===== src/rtl/oled_pkg.sv =====
// Shared types and constants for the OLED SPI receiver: FSM state encoding,
// the tagged FIFO entry and the default transfer width.
package oled_pkg;

    localparam int SPI_BITS = 8;

    typedef enum logic [1:0] {
        RX_IDLE,
        RX_SHIFT,
        RX_PUSH
    } rx_state_t;

    typedef struct packed {
        logic                is_data;
        logic [SPI_BITS-1:0] data;
    } rx_entry_t;

endpackage


===== src/rtl/oled_rx_fifo.sv =====
// Synchronous show-ahead FIFO for tagged receive bytes. Pointers carry one
// extra wrap bit so full/empty come from a plain MSB compare.
module oled_rx_fifo
    import oled_pkg::*;
#(
    parameter int  DEPTH   = 16,
    parameter type entry_t = rx_entry_t
)
(
    input  logic   clk_i,
    input  logic   rst_ni,
    input  logic   push_i,
    input  entry_t wdata_i,
    input  logic   pop_i,
    output entry_t rdata_o,
    output logic   empty_o,
    output logic   push_ok_o
);

    localparam int AW = $clog2(DEPTH);
    localparam logic [AW:0] PTR_ONE = {{AW{1'b0}}, 1'b1};

    logic [AW:0] wrPtr_q, wrPtr_d;
    logic [AW:0] rdPtr_q, rdPtr_d;
    entry_t      mem_q [DEPTH];
    logic        full;
    logic        popOk;
    logic        pushOk;

    assign empty_o = (wrPtr_q == rdPtr_q);
    assign full    = (wrPtr_q[AW] != rdPtr_q[AW]) &&
                     (wrPtr_q[AW-1:0] == rdPtr_q[AW-1:0]);
    assign popOk   = pop_i && !empty_o;
    // A pop in the same cycle frees the head slot, so a push into a full FIFO still lands.
    assign pushOk  = push_i && (!full || popOk);
    assign push_ok_o = pushOk;

    assign rdata_o = empty_o ? '0 : mem_q[rdPtr_q[AW-1:0]];

    always_comb begin
        wrPtr_d = wrPtr_q;
        rdPtr_d = rdPtr_q;
        if (pushOk) wrPtr_d = wrPtr_q + PTR_ONE;
        if (popOk)  rdPtr_d = rdPtr_q + PTR_ONE;
    end

    always_ff @(posedge clk_i or negedge rst_ni) begin
        if (!rst_ni) begin
            wrPtr_q <= '0;
            rdPtr_q <= '0;
        end else begin
            wrPtr_q <= wrPtr_d;
            rdPtr_q <= rdPtr_d;
        end
    end

    always_ff @(posedge clk_i) begin
        if (pushOk) mem_q[wrPtr_q[AW-1:0]] <= wdata_i;
    end

endmodule


===== src/rtl/oled_spi_receiver.sv =====
// Oversampling SPI Mode 3 receiver for the SSD1331-style OLED link; bytes are
// tagged by D/C and queued in a show-ahead FIFO. Optional per-tag byte counters
// are enabled with the OLED_SPI_RX_COUNTERS_EN macro.
module oled_spi_receiver
    import oled_pkg::*;
#(
    parameter int DEPTH       = 16,
    parameter int BITS        = SPI_BITS,
    parameter int SYNC_STAGES = 2
)
(
    input  logic            sclk,
    input  logic            rst_n,
    input  logic            spi_clk,
    input  logic            cs,
    input  logic            mosi,
    input  logic            dc_c,
    output logic [BITS-1:0] rx_byte,
    output logic            rx_is_data,
    output logic            rx_valid,
    input  logic            rx_ready,
    output logic            frame_err,
    output logic            overflow,
    input  logic            ovf_clr,
    output logic            busy
`ifdef OLED_SPI_RX_COUNTERS_EN
    ,
    input  logic            cnt_clr,
    output logic [15:0]     cmd_count,
    output logic [15:0]     data_count
`endif
);

    typedef struct packed {
        logic            is_data;
        logic [BITS-1:0] data;
    } rx_word_t;

    localparam int CW = $clog2(BITS + 1);

    logic [1:0]             rstSync_q;
    logic                   rstInt_n;
    logic [SYNC_STAGES-1:0] clkSync_q, csSync_q, mosiSync_q, dcSync_q;
    logic                   clkS, csS;
    logic                   clkPrev_q, rise_q, bit_q, dc_q;

    rx_state_t       state_q, state_d;
    logic [CW-1:0]   bitCnt_q, bitCnt_d;
    logic [BITS-1:0] shift_q, shift_d;
    logic            dcTag_q, dcTag_d;
    logic            frameErr_q, frameErr_d;
    logic            overflow_q, overflow_d;
    logic            push;
    logic            pushOk;
    logic            fifoEmpty;
    rx_word_t        head;

    // Reset asserts immediately but releases on sclk so nothing leaves reset mid-cycle.
    always_ff @(posedge sclk or negedge rst_n) begin
        if (!rst_n) rstSync_q <= '0;
        else        rstSync_q <= {rstSync_q[0], 1'b1};
    end
    assign rstInt_n = rstSync_q[1];

    always_ff @(posedge sclk or negedge rstInt_n) begin
        if (!rstInt_n) begin
            clkSync_q  <= '1;
            csSync_q   <= '1;
            mosiSync_q <= '0;
            dcSync_q   <= '0;
            clkPrev_q  <= 1'b1;
            rise_q     <= 1'b0;
            bit_q      <= 1'b0;
            dc_q       <= 1'b0;
        end else begin
            clkSync_q  <= {clkSync_q[SYNC_STAGES-2:0], spi_clk};
            csSync_q   <= {csSync_q[SYNC_STAGES-2:0], cs};
            mosiSync_q <= {mosiSync_q[SYNC_STAGES-2:0], mosi};
            dcSync_q   <= {dcSync_q[SYNC_STAGES-2:0], dc_c};
            clkPrev_q  <= clkS;
            rise_q     <= clkS && !clkPrev_q && !csS;
            bit_q      <= mosiSync_q[SYNC_STAGES-1];
            dc_q       <= dcSync_q[SYNC_STAGES-1];
        end
    end

    assign clkS = clkSync_q[SYNC_STAGES-1];
    assign csS  = csSync_q[SYNC_STAGES-1];

    // A rise already in flight wins over a cs release, so the last bit is never lost.
    always_comb begin
        state_d    = state_q;
        bitCnt_d   = bitCnt_q;
        shift_d    = shift_q;
        dcTag_d    = dcTag_q;
        frameErr_d = 1'b0;
        push       = 1'b0;
        case (state_q)
            RX_IDLE: begin
                bitCnt_d = '0;
                shift_d  = '0;
                if (!csS) state_d = RX_SHIFT;
            end
            RX_SHIFT: begin
                if (rise_q) begin
                    shift_d  = {shift_q[BITS-2:0], bit_q};
                    bitCnt_d = bitCnt_q + CW'(1);
                    if (bitCnt_q == CW'(BITS - 1)) begin
                        dcTag_d = dc_q;
                        state_d = RX_PUSH;
                    end
                end else if (csS) begin
                    frameErr_d = (bitCnt_q != '0);
                    bitCnt_d   = '0;
                    state_d    = RX_IDLE;
                end
            end
            RX_PUSH: begin
                push     = 1'b1;
                bitCnt_d = '0;
                state_d  = csS ? RX_IDLE : RX_SHIFT;
            end
            default: state_d = RX_IDLE;
        endcase
    end

    always_comb begin
        overflow_d = overflow_q;
        if (ovf_clr)               overflow_d = 1'b0;
        else if (push && !pushOk)  overflow_d = 1'b1;
    end

    always_ff @(posedge sclk or negedge rstInt_n) begin
        if (!rstInt_n) begin
            state_q    <= RX_IDLE;
            bitCnt_q   <= '0;
            shift_q    <= '0;
            dcTag_q    <= 1'b0;
            frameErr_q <= 1'b0;
            overflow_q <= 1'b0;
        end else begin
            state_q    <= state_d;
            bitCnt_q   <= bitCnt_d;
            shift_q    <= shift_d;
            dcTag_q    <= dcTag_d;
            frameErr_q <= frameErr_d;
            overflow_q <= overflow_d;
        end
    end

    oled_rx_fifo #(
        .DEPTH   (DEPTH),
        .entry_t (rx_word_t)
    ) u_fifo (
        .clk_i     (sclk),
        .rst_ni    (rstInt_n),
        .push_i    (push),
        .wdata_i   ({dcTag_q, shift_q}),
        .pop_i     (rx_ready),
        .rdata_o   (head),
        .empty_o   (fifoEmpty),
        .push_ok_o (pushOk)
    );

    assign rx_byte    = head.data;
    assign rx_is_data = head.is_data;
    assign rx_valid   = !fifoEmpty;
    assign frame_err  = frameErr_q;
    assign overflow   = overflow_q;
    assign busy       = !csS;

`ifdef OLED_SPI_RX_COUNTERS_EN
    logic [15:0] cmdCnt_q, cmdCnt_d;
    logic [15:0] dataCnt_q, dataCnt_d;

    // Only bytes actually accepted by the FIFO count; both saturate at all-ones.
    always_comb begin
        cmdCnt_d  = cmdCnt_q;
        dataCnt_d = dataCnt_q;
        if (cnt_clr) begin
            cmdCnt_d  = '0;
            dataCnt_d = '0;
        end else if (pushOk) begin
            if (dcTag_q && dataCnt_q != 16'hFFFF)      dataCnt_d = dataCnt_q + 16'd1;
            else if (!dcTag_q && cmdCnt_q != 16'hFFFF) cmdCnt_d  = cmdCnt_q + 16'd1;
        end
    end

    always_ff @(posedge sclk or negedge rstInt_n) begin
        if (!rstInt_n) begin
            cmdCnt_q  <= '0;
            dataCnt_q <= '0;
        end else begin
            cmdCnt_q  <= cmdCnt_d;
            dataCnt_q <= dataCnt_d;
        end
    end

    assign cmd_count  = cmdCnt_q;
    assign data_count = dataCnt_q;
`endif

endmodule


===== config.mk =====
export PLATFORM = asap7
export DESIGN_NAME = oled_spi_receiver
export DESIGN_NICKNAME = d
export VERILOG_FILES = /design/src/rtl/oled_pkg.sv /design/src/rtl/oled_rx_fifo.sv /design/src/rtl/oled_spi_receiver.sv
export SDC_FILE = /design/constraint.sdc
export NUM_CORES = 1
export LEC_CHECK = 0
export ABC_AREA = 1
export ABC_CLOCK_PERIOD_IN_PS = 680
export BUFFER_PORTS_ARGS = -buffer_cell BUFx2_ASAP7_75t_R
export CORE_AREA = 1.2 1.2 20.3 20.5
export CORNER = TC
export CTS_CLUSTER_DIAMETER = 50
export DETAILED_ROUTE_END_ITERATION = 12
export DIE_AREA = 0 0 21.5 21.7
export PLACE_DENSITY = 0.68
export RECOVER_POWER = 50
export SYNTH_ARGS = -nofsm -noshare
export SYNTH_HDL_FRONTEND = slang
export SYNTH_SLANG_ARGS = --single-unit

===== constraint.sdc =====
# times in ps, capacitances in fF
create_clock -name sclk -period 680 [get_ports sclk]
set_input_delay 136 -clock sclk [delete_from_list [all_inputs] [get_ports sclk]]
set_output_delay 136 -clock sclk [all_outputs]
set_load 1 [all_outputs]

# Yosys cells after proc, flatten, opt, wreduce, memory -nomap -nowiden
# Memories as Yosys holds them, arrays and structs flattened.
# Cells that the tools add are included.
op_classes:
  n_addsub: 3
  n_mul: 0
  div_mod_pow: 0
  order_cmp: 0
  n_eq_ne: 10
  shifts: 0
  mux: 20
  bitwise_logic: 0
  reduce_logical: 22
op_table:
  columns: ["operator", "n"]
  rows:
  - ["$pmux 8 s2", 1]
  - ["$add 5x1->5 const B", 2]
  - ["$mux 1", 9]
  - ["$mux 9", 1]
  - ["$mux 2", 4]
  - ["$mux 4", 2]
  - ["$mux 8", 1]
  - ["$pmux 4 s2", 1]
  - ["$logic_and 1x1->1", 6]
  - ["$ne 3x3->1 const B", 2]
  - ["$pmux 2 s3", 1]
  - ["$reduce_and 3->1", 2]
  - ["$reduce_bool 2->1", 3]
  - ["$eq 5x5->1", 1]
  - ["$logic_not 1->1", 5]
  - ["$add 4x1->4 const B", 1]
  - ["$eq 4x3->1 const B", 1]
  - ["$eq 4x4->1", 1]
  - ["$ne 2x2->1 const B", 2]
  - ["$reduce_and 2->1", 2]
  - ["$reduce_bool 4->1", 1]
  - ["$eq 2x1->1 const B", 1]
  - ["$eq 2x2->1 const B", 1]
  - ["$logic_not 2->1", 1]
  - ["3 further kinds", 3]
word_totals:
  regBits: 41
  latch_bits: 0
  ramBits: 144
  romBits: 0
  inputBits: 8
  mem_count: 1
mem_list:
  columns: ["name", "words", "width", "rd", "rd_ports_with_merged_regs", "write_ports", "line_no", "text"]
  rows:
  - ["u_fifo.mem_q", 16, 9, 1, 0, 1, "oled_rx_fifo.sv:25", "entry_t mem_q [DEPTH];"]

# Logic depth before layout (Yosys ltp)
# Gate-level depths: netlist of the first run.
depth:
  ltp_word: 9
  mapped_depth: 10
  depth_no_buf: 7

# By module
# From an unflattened synthesis of the first run, not the netlist that was laid out.
unflattened:
  hier_cells: 1241
  area_unflattened_um2: 186.085
by_module_without_submodules:
  columns: ["mod", "instances", "cells_per_inst", "area_per_inst_um2", "seq_area_each_um2"]
  rows:
  - ["oled_rx_fifo", 1, 1135, 167.918, 45.781]
  - ["oled_spi_receiver", 1, 106, 18.167, 11.751]

# Worst setup path before layout of the first run
# OpenSTA, ideal clock, no wires.
synth_path:
  path_kind: "register to output"
  startpoint: "register u_fifo.rdPtr_q[0]"
  endpoint: "output rx_byte[0]"
  arrival_time_ps: 258.6
  path_slack_ps: 285.4
  stages_incl_launch_ff: 9
  path_buffers: 2
  path_cell_list: "DFFASRHQNx1 INVx1 BUFx3 BUFx2 NAND2x1 AO21x1 AOI21x1 OAI21x1 AOI21x1"
synth_between:
  elab_chain_len: 2
synth_rtl:
  columns: ["element", "line_no", "text"]
  rows:
  - ["start: declaration", "oled_rx_fifo.sv:24", "logic [AW:0] rdPtr_q, rdPtr_d;"]
  - ["start signal: assignment", "oled_rx_fifo.sv:53", "rdPtr_q <= rdPtr_d;"]
  - ["$mem_v2 16x9 or $eq 5x5->1 (tied branches)", null, null]
  - ["$mux 9 *", "oled_rx_fifo.sv:38", "assign rdata_o = empty_o ? '0 : mem_q[rdPtr_q[AW-1:0]];"]
  - ["end: declaration", "oled_spi_receiver.sv:18", "output logic [BITS-1:0] rx_byte,"]
# Every way passes the cells marked *; elsewhere a longest branch is shown, timed or not.

# Worst setup path after layout of the first run
layout_path:
  startpoint: "register u_fifo.rdPtr_q[0]"
  endpoint: "output rx_byte[1]"
# Same word-level chain as after synthesis.

==> out/qor.txt, run 1 <==
Result of the run -> finished with violations
Violations in the final reports -> max-slew violations
Via total after detailed routing -> 10,280
Clk_skew -> 6.039 ps
Worst-margin pin slew -> 458.4 ps
Placed instance count -> 1,368
Total I/O pin count -> 21
Post-CTS setup buffer count -> 0
Count of TritonRoute iterations in the first routing pass -> 4
Area fraction of the dominant cell type after synthesis -> 23.27%
Half-perimeter wire length after placement -> 2.277 mm
FF+latch count, synth -> 185
Wire length reported by the detailed router -> 3.411 mm
Final critical-path share of the clock period -> 90.12%
Wire length of the first global-routing pass -> 5.226 mm
Insertion delay of the later-clocked pin in the worst-skew pair -> 89 ps
Required @ worst endpoint -> 544 ps
VDD IR-drop max -> 1.995 mV
Tightest Hold Check Type -> primary input to asynchronous set/reset pin
Grt ovf -> 0
Cell Count, Final, Fillers Out -> 1,400
Start point of the critical path -> u_fifo.rdPtr_q[0]
Post-CTS clock slew at the launch and capture registers of the worst setup and hold paths -> 18 ps
Height of the chip -> 21.70 um
Most area-consuming cells after synthesis -> DFFHQNx1 23%, NAND3x2 15%, OAI21x1 11%
Effective utilization at floorplan -> 50.22%
Sinks on the clock net -> 185
Leakage dissipation -> 0.1553 uW
Pin count of the biggest net entering global routing -> 74
Critical path, cell by cell -> INVx2 -> BUFx3 -> NAND2x1 -> AO21x1 -> AOI21x1 -> OAI21x1 -> AOI21x1 -> BUFx2
Count of hold buffers inserted by post-cts repair -> 0
Max FO, Critical Path -> 37
TritonCTS clock tree -> built
Sum of negative setup slack -> 0 ps
Area of the die -> 466.6 um2
Number of buffers added by the clock tree synthesis step -> 17
Mean post-synth cell area -> 0.1474 um2
Syn-to-layout area delta -> 3.233%
Total power density per cell area -> 4178 nW/um2
Count of endpoints failing setup in the final report -> 0
WS Path Type -> flip-flop to output port
Setup repair after global routing missed its margin -> no
Fill cells -> 1,734
Width of the die -> 21.50 um
Number of core rows -> 70
Vias in the first global route -> 8,979
Average detailed-routed wire length per instance -> 2.436 um
Share of synthesized area occupied by flip-flops and latches -> 31.89%
Max Transition Viols Final -> 169
Critical path arrival -> 477 ps
Core outline area -> 359.3 um2
Htree depth -> 4
Total routing resource utilization after global routing -> 8.999%
Fraction of synthesis flops using an asynchronous set or reset pin -> 22.16%
Post-cts gate resize count -> 0
Final Critical Period -> 612.8 ps
1st-iter DRT viols -> 231
Critical path's most frequent cell -> AOI21x1
Longest individual stage delay on the worst path -> 122 ps
Via count normalized by instance count -> 7.345
Warning count from the yosys run -> 1
Type of origin of the critical path -> flip-flop
Remaining number of nets flagged by the antenna check after routing -> 0
Total power -> 778.2 uW
Synthesized netlist cell count -> 1,224
Share of final-layout standard cells stronger than drive strength 1 -> 23.73%
Final hold vios -> 0
Leading cell type by number of instances after synthesis -> INVx1
PortBufs -> 20
Worst hold margin -> 33.57 ps
Peak Freq -> 1632 MHz
Top_reg_cell synth -> DFFHQNx1
Max_slew headroom -> -43.26%
Critical path endpoint category -> output port
Crit Reg-Reg Startpoint -> u_fifo.rdPtr_q[0]
Detailed-route DRC error count -> 0
Unique cell type count in the Yosys netlist -> 36
Cell type of the slowest stage on the worst timing path -> DFFASRHQNx1
Clock Tree Buf Depth -> 2
RePlAce Congestion -> 0.5517
Cell type with the highest aggregate area in the netlist -> DFFHQNx1
Synth top cells by count -> 183 x INVx1, 169 x OAI21x1, 144 x DFFHQNx1, 144 x NAND2x1
Diode count -> 0
Cell area after synthesis -> 180.4 um2
Max capacitance violation total -> 0
Root buffer cell -> BUFx4
Number of nets at the end of the flow -> 1,255
[registers in the layout, indices dropped and copies added, names as in the netlist, 2 cells and up]
signal and cells:
u_fifo.mem_q 144, shift_q 8, u_fifo.rdPtr_q 5, u_fifo.wrPtr_q 5, bitCnt_q 4, clkSync_q 2, csSync_q 2, dcSync_q 2
mosiSync_q 2, rstSync_q 2, state_q 2
[logic make-up after synthesis]
| group | Yosys count | share of synthesized area [%] |
|---|---|---|
| flip-flops | 185 | 31.89 |
| AND/OR/NAND/NOR | 423 | 35.86 |
| other | 1 | 0.02424 |
| XOR/XNOR | 14 | 1.285 |
| buffers and inverters | 293 | 11.04 |
| AO/OA/AOI/OAI | 308 | 19.90 |
[metal layers]
layer	track usage, %	wire (um)
M7	0	0
M6	0	0
M5	1.706	47
M4	1.799	249
M3	17.09	1682
M2	23.35	1432
[layout by cell type, fill, tap and decap left out, types with 20 or more instances in the layout]
master,Yosys,final
NAND3x1,54,54
AOI21x1,50,50
AO21x1,40,40
OAI21x1,169,169
BUFx2,23,30
NAND2x2,90,90
DFFASRHQNx1,41,41
NAND3x2,90,90
NAND2x1,144,144
AOI22x1,36,36
BUFx10,2,20
INVx1,183,187
TIEHIx1,1,42
DFFHQNx1,144,144
[cell type report]
cell class | instances | area [um2] | area share [%]
Clock buffer | 27 | 5.701 | 3.061
Clock inverter | 5 | 0.4520 | 0.2427
Inverter | 204 | 9.185 | 4.932
Multi-Input combinational cell | 745 | 102.9 | 55.26
Sequential cell | 185 | 57.53 | 30.89
Tap cell | 140 | 4.082 | 2.192
Tie cell | 42 | 1.837 | 0.9864
Timing Repair Buffer | 52 | 4.534 | 2.435
[metrics by stage]
step	utilization (%)	instance area (um2)	setup WS (ps)
after CTS	51.96	186.7	83.00
final	51.84	186.2	67.20
after floorplan	-	182.2	285.4
after detailed placement	50.25	180.5	180.0
after global routing	51.84	186.2	52.25
after global placement	50.17	180.2	184.5
[report_power, final]
part	internal, uW	switching [uW]	total (uW)
registers	309	9.90	318
logic	30.4	125	156
clock network	179	125	304
total	518	260	778
[worst paths after layout]
kind                       cells after the start  slack, ps            endpoint
hold reg to reg                                1         39         csSync_q[0]
min in group sclk                              1         46         csSync_q[1]
setup reg to reg                               7        164  u_fifo.mem_q[2][5]
setup / recovery                               8         67          rx_byte[1]
hold / removal                                 1         34        rstSync_q[1]
max in group asynchronous                      2        500        clkSync_q[1]
[worst max-delay path: cells and delay by family (launching register included)]
family,cells,cell delay [ps]
flops,1,122
buf+inv,3,112
compound gates,4,81
simple gates,1,33
No activity file was read; power rests on OpenSTA's default activity.
==> run 2: changes to the inputs <==
--- a/config.mk
+++ b/config.mk
@@ -6,7 +6,7 @@
 export NUM_CORES = 1
 export LEC_CHECK = 0
 export ABC_AREA = 1
-export ABC_CLOCK_PERIOD_IN_PS = 680
+export ABC_CLOCK_PERIOD_IN_PS = 640
 export BUFFER_PORTS_ARGS = -buffer_cell BUFx2_ASAP7_75t_R
 export CORE_AREA = 1.2 1.2 20.3 20.5
 export CORNER = TC
==> constraint.sdc (replaced) <==
# times in ps, capacitances in fF
create_clock -name sclk -period 640 [get_ports sclk]
set_input_delay 128 -clock sclk [delete_from_list [all_inputs] [get_ports sclk]]
set_output_delay 128 -clock sclk [all_outputs]
set_load 1 [all_outputs]
==> out/qor.txt, run 2 (synthesis gave the netlist of run 1 again) <==
Leading cell type in the layout, fill and taps excluded -> INVx1
Average detailed-routed wire length per instance -> 2.422 um
Max capacitance violation total -> 0
Vias in the first global route -> 9,261
Htree depth -> 4
Half-perimeter wire length after placement -> 2.225 mm
Number of core rows -> 70
Critical path arrival -> 753 ps
Critical path endpoint category -> flip-flop
Height of the chip -> 21.70 um
Via count normalized by instance count -> 7.323
Area of the die -> 466.6 um2
TritonCTS clock tree -> built
Clk_skew -> 7.220 ps
Leakage dissipation -> 0.1521 uW
Effective utilization at floorplan -> 50.22%
WS Path Type -> flip-flop to flip-flop
Count of hold buffers inserted by post-cts repair -> 0
Syn-to-layout area delta -> 2.319%
Setup repair after global routing missed its margin -> no
Total power density per cell area -> 4247 nW/um2
Pin count of the biggest net entering global routing -> 147
Number of nets at the end of the flow -> 1,247
Wire length of the first global-routing pass -> 5.253 mm
Max Transition Viols Final -> 241
Max reg flops -> 144
Total routing resource utilization after global routing -> 9.015%
RePlAce Congestion -> 0.5486
Required @ worst endpoint -> 711 ps
Post-layout worst setup margin -> -42.29 ps
Insertion delay of the later-clocked pin in the worst-skew pair -> 90 ps
1st-iter DRT viols -> 171
VDD IR-drop max -> 3.047 mV
Sinks on the clock net -> 185
Count of TritonRoute iterations in the first routing pass -> 4
Grt ovf -> 0
Max FO, Critical Path -> 146
Type of origin of the critical path -> flip-flop
Final hold vios -> 0
Post-CTS setup buffer count -> 0
Share of final-layout standard cells stronger than drive strength 1 -> 23.08%
Number of buffers added by the clock tree synthesis step -> 17
Detailed-route DRC error count -> 0
Diode count -> 0
Worst-margin pin slew -> 688.7 ps
Final Critical Period -> 682.3 ps
Core outline area -> 359.3 um2
Remaining number of nets flagged by the antenna check after routing -> 0
Violations in the final reports -> max-slew violations, negative setup slack
Total power -> 783.9 uW
Total I/O pin count -> 21
Wire length reported by the detailed router -> 3.371 mm
Top library cells by usage in the layout, fill and taps aside -> 189 x INVx1, 169 x OAI21x1, 144 x NAND2x1, 144 x DFFHQNx1
Clock Tree Buf Depth -> 2
Post-CTS clock slew at the launch and capture registers of the worst setup and hold paths -> 20 ps
PortBufs -> 20
Worst hold margin -> 26.18 ps
Count of endpoints failing setup in the final report -> 60
Max_slew headroom -> -115.2%
Post-cts gate resize count -> 0
Result of the run -> finished with violations
Width of the die -> 21.50 um
Via total after detailed routing -> 10,190
Final critical-path share of the clock period -> 106.6%
Peak Freq -> 1466 MHz
Tightest Hold Check Type -> primary input to asynchronous set/reset pin
Root buffer cell -> BUFx4
## run 2: cell types whose count changed in the layout (fill, tap and decap cells not counted), moves of 2 or more
cell    change
BUFx2       -4
BUFx24      -2
BUFx3       -2
INVx1       +2
INVx5       +2
## run 2: worst max-delay path, cell delays in order (launching register included)
cell and delay [ps]:
DFFASRHQNx1 114, BUFx2 65, XOR2x2 44, NOR2x1 14
NAND2x1 13, OAI21x1 13, BUFx4 122, OAI21x1 60
NAND2x2 27
## run 2: area by class of cell
type / count / area, um2
timing repair buffer: 44 / 3.878
clock inverter: 9 / 0.7436
clock buffer: 23 / 4.432
fill: 1810 / 174.7
tap: 140 / 4.082
tie: 42 / 1.837
multi-input combinational: 745 / 102.9
sequential: 185 / 57.53
inverter: 204 / 9.171
## run 2: stage by stage
step	TNS (ps)	instance area (um2)	utilization (%)	instances	worst slack, ps
floorplan	0	182.2	-	1265	253.4
global placement	0	179.7	50.01	1360	170.9
detailed placement	0	179.7	50.01	1360	164.1
CTS	0	184.8	51.45	1392	65.34
global route	0	184.6	51.38	1392	41.79
finish	-1352	184.6	51.38	1392	-42.29
## run 2: power by group
part | switching (uW) | internal (uW)
logic | 130 | 32.3
registers | 11.8 | 327
clock network | 133 | 149
total | 275 | 509
## run 2: worst paths after layout
| kind | start | end | slack [ps] | cells past startpoint |
|---|---|---|---|---|
| setup / recovery | u_fifo.rdPtr_q[2] | u_fifo.mem_q[11][7] | -42 | 8 |
| hold / removal | rst_n | rstSync_q[1] | 26 | 1 |
| setup reg to reg | u_fifo.rdPtr_q[2] | u_fifo.mem_q[11][7] | -42 | 8 |
| hold reg to reg | mosiSync_q[0] | mosiSync_q[1] | 43 | 1 |
| max in group asynchronous | rstSync_q[1] | clkPrev_q | 456 | 2 |
| min in group sclk | cs | csSync_q[0] | 39 | 1 |
## run 2: per-layer routing
metal	wire length, um	track usage [%]
M2	1384	23.01
M3	1683	17.35
M4	270	2.224
M5	32	1.400
M6	0	0
M7	0	0
==> run 3: changes to the inputs <==
--- a/config.mk
+++ b/config.mk
@@ -18,3 +18,4 @@
 export SYNTH_ARGS = -nofsm -noshare
 export SYNTH_HDL_FRONTEND = slang
 export SYNTH_SLANG_ARGS = --single-unit
+export TNS_END_PERCENT = 1
==> constraint.sdc (replaced) <==
# times in ps, capacitances in fF
create_clock -name sclk -period 640 [get_ports sclk]
set_input_delay 128 -clock sclk [delete_from_list [all_inputs] [get_ports sclk]]
set_output_delay 128 -clock sclk [all_outputs]
set_load 2 [all_outputs]
==> out/qor.txt, run 3 (synthesis gave the netlist of run 1 again) <==
Result of the run -> finished with violations
Violations in the final reports -> max-slew violations
Width of the die -> 21.50 um
Critical path arrival -> 433 ps
Total I/O pin count -> 21
Final hold vios -> 0
Effective utilization at floorplan -> 50.22%
Max Transition Viols Final -> 170
Count of endpoints failing setup in the final report -> 0
TritonCTS clock tree -> built
Final critical-path share of the clock period -> 87.71%
Leading cell type in the layout, fill and taps excluded -> INVx1
Core outline area -> 359.3 um2
Htree depth -> 4
Half-perimeter wire length after placement -> 2.306 mm
Total routing resource utilization after global routing -> 9.013%
Area of the die -> 466.6 um2
Switching power as a share of total power -> 33.14%
Critical path endpoint category -> output port
Slack of the worst reg-to-reg path -> 104 ps
1st-iter DRT viols -> 149
Peak Freq -> 1781 MHz
Tightest Hold Check Type -> primary input to asynchronous set/reset pin
Max FO, Critical Path -> 34
Worst Reg2Reg Path Length in Cells -> 8
VDD IR-drop max -> 1.883 mV
Max reg flops -> 144
Share of final-layout standard cells stronger than drive strength 1 -> 23.16%
Clock power frac -> 39.5%
Post-cts gate resize count -> 0
Required @ worst endpoint -> 512 ps
Post-layout worst setup margin -> 78.66 ps
Total power density per cell area -> 4455 nW/um2
PortBufs -> 20
Sequential fraction of design power -> 40.8%
Insertion delay of the later-clocked pin in the worst-skew pair -> 88 ps
Diode count -> 0
Placed instance count -> 1,360
RePlAce Congestion -> 0.5639
Average detailed-routed wire length per instance -> 2.445 um
Capturing instance or port of the critical path -> rx_byte[3]
Cell Count, Final, Fillers Out -> 1,392
Gate power share -> 19.7%
Sum of negative setup slack -> 0 ps
Number of nets at the end of the flow -> 1,247
Worst setup timing slack at the placement stage -> 174.3 ps
Height of the chip -> 21.70 um
Clock Tree Buf Depth -> 2
Count of hold buffers inserted by post-cts repair -> 0
Worst-margin pin slew -> 429.1 ps
Post-CTS clock slew at the launch and capture registers of the worst setup and hold paths -> 19 ps
Max_slew headroom -> -34.08%
Type of origin of the critical path -> flip-flop
Via count normalized by instance count -> 7.239
Sinks on the clock net -> 185
Via total after detailed routing -> 10,080
Root buffer cell -> BUFx4
Post-CTS setup buffer count -> 0
Top library cells by usage in the layout, fill and taps aside -> 188 x INVx1, 169 x OAI21x1, 144 x NAND2x1, 144 x DFFHQNx1
Power spent charging and discharging nets -> 273.9 uW
Start point of the critical path -> u_fifo.rdPtr_q[0]
Clk_skew -> 6.502 ps
Detailed-route DRC error count -> 0
Total power -> 826.5 uW
Number of buffers added by the clock tree synthesis step -> 17
Wire length of the first global-routing pass -> 5.208 mm
Remaining number of nets flagged by the antenna check after routing -> 0
Syn-to-layout area delta -> 2.829%
Pin count of the biggest net entering global routing -> 103
Max capacitance violation total -> 0
Crit Reg-Reg Startpoint -> u_fifo.rdPtr_q[0]
Setup repair after global routing missed its margin -> no
Internal power summed over all cells -> 552.4 uW
Number of core rows -> 70
Worst flop-to-flop path endpoint -> u_fifo.mem_q[8][5]
Leakage dissipation -> 0.1535 uW
Vias in the first global route -> 9,062
Count of TritonRoute iterations in the first routing pass -> 4
Wire length reported by the detailed router -> 3.403 mm
Final Critical Period -> 561.3 ps
Worst hold margin -> 26.21 ps
Grt ovf -> 0
WS Path Type -> flip-flop to output port
## run 3: cell count changes in the layout (fill, tap and decap cells not counted), sizes merged
cell  before  now
INV      213  209
BUF       67   71
## run 3: through the flow
stage	area, um2	util [%]
after floorplan	182.2	-
after global placement	179.6	49.99
after detailed placement	179.6	49.99
after CTS	185.9	51.73
after global routing	185.5	51.64
final	185.5	51.64
## run 3: worst min-delay path by stage
| stage | endpoint | slack [ps] | from |
|---|---|---|---|
| floorplan | bit_q | 47 | mosiSync_q[1] |
| global placement | dcSync_q[1] | 47 | dcSync_q[0] |
| detailed placement | mosiSync_q[1] | 47 | mosiSync_q[0] |
| CTS | rstSync_q[0] | 22 | rst_n |
| global route | rstSync_q[1] | 20 | rst_n |
| finish | rstSync_q[0] | 26 | rst_n |
## run 3: cell type report
class | instances | area (um2)
Multi-Input combinational cell | 745 | 102.9
Inverter | 204 | 9.171
Fill cell | 1786 | 173.7
Tap cell | 140 | 4.082
Timing Repair Buffer | 44 | 3.718
Tie cell | 42 | 1.837
Clock inverter | 5 | 0.4374
Sequential cell | 185 | 57.53
Clock buffer | 27 | 5.817
## run 3: worst max-delay path, stage by stage (launching register included)
cell,delay [ps]
DFFASRHQNx1,75
INVx2,45
NOR2x2,32
BUFx3,69
AOI22x1,36
AOI21x1,15
OAI21x1,23
AOI21x1,14
BUFx2,25
## run 3: layer usage
| layer | wire length [um] | share of wire (%) | track usage (%) |
|---|---|---|---|
| M2 | 1420 | 42 | 22.09 |
| M3 | 1726 | 51 | 18.11 |
| M4 | 212 | 6.2 | 1.782 |
| M5 | 43 | 1.3 | 1.825 |
| M6 | 0 | 0 | 0 |
| M7 | 0 | 0 | 0 |
## run 3: power groups by stage
stage / Sequential, uW / Combinational (uW) / Clock [uW]
after floorplan: 344 / 158 / 0
after global placement: 348 / 163 / 0
after detailed placement: 348 / 163 / 0
after CTS: 337 / 164 / 330
after global routing: 337 / 169 / 341
final: 337 / 163 / 327
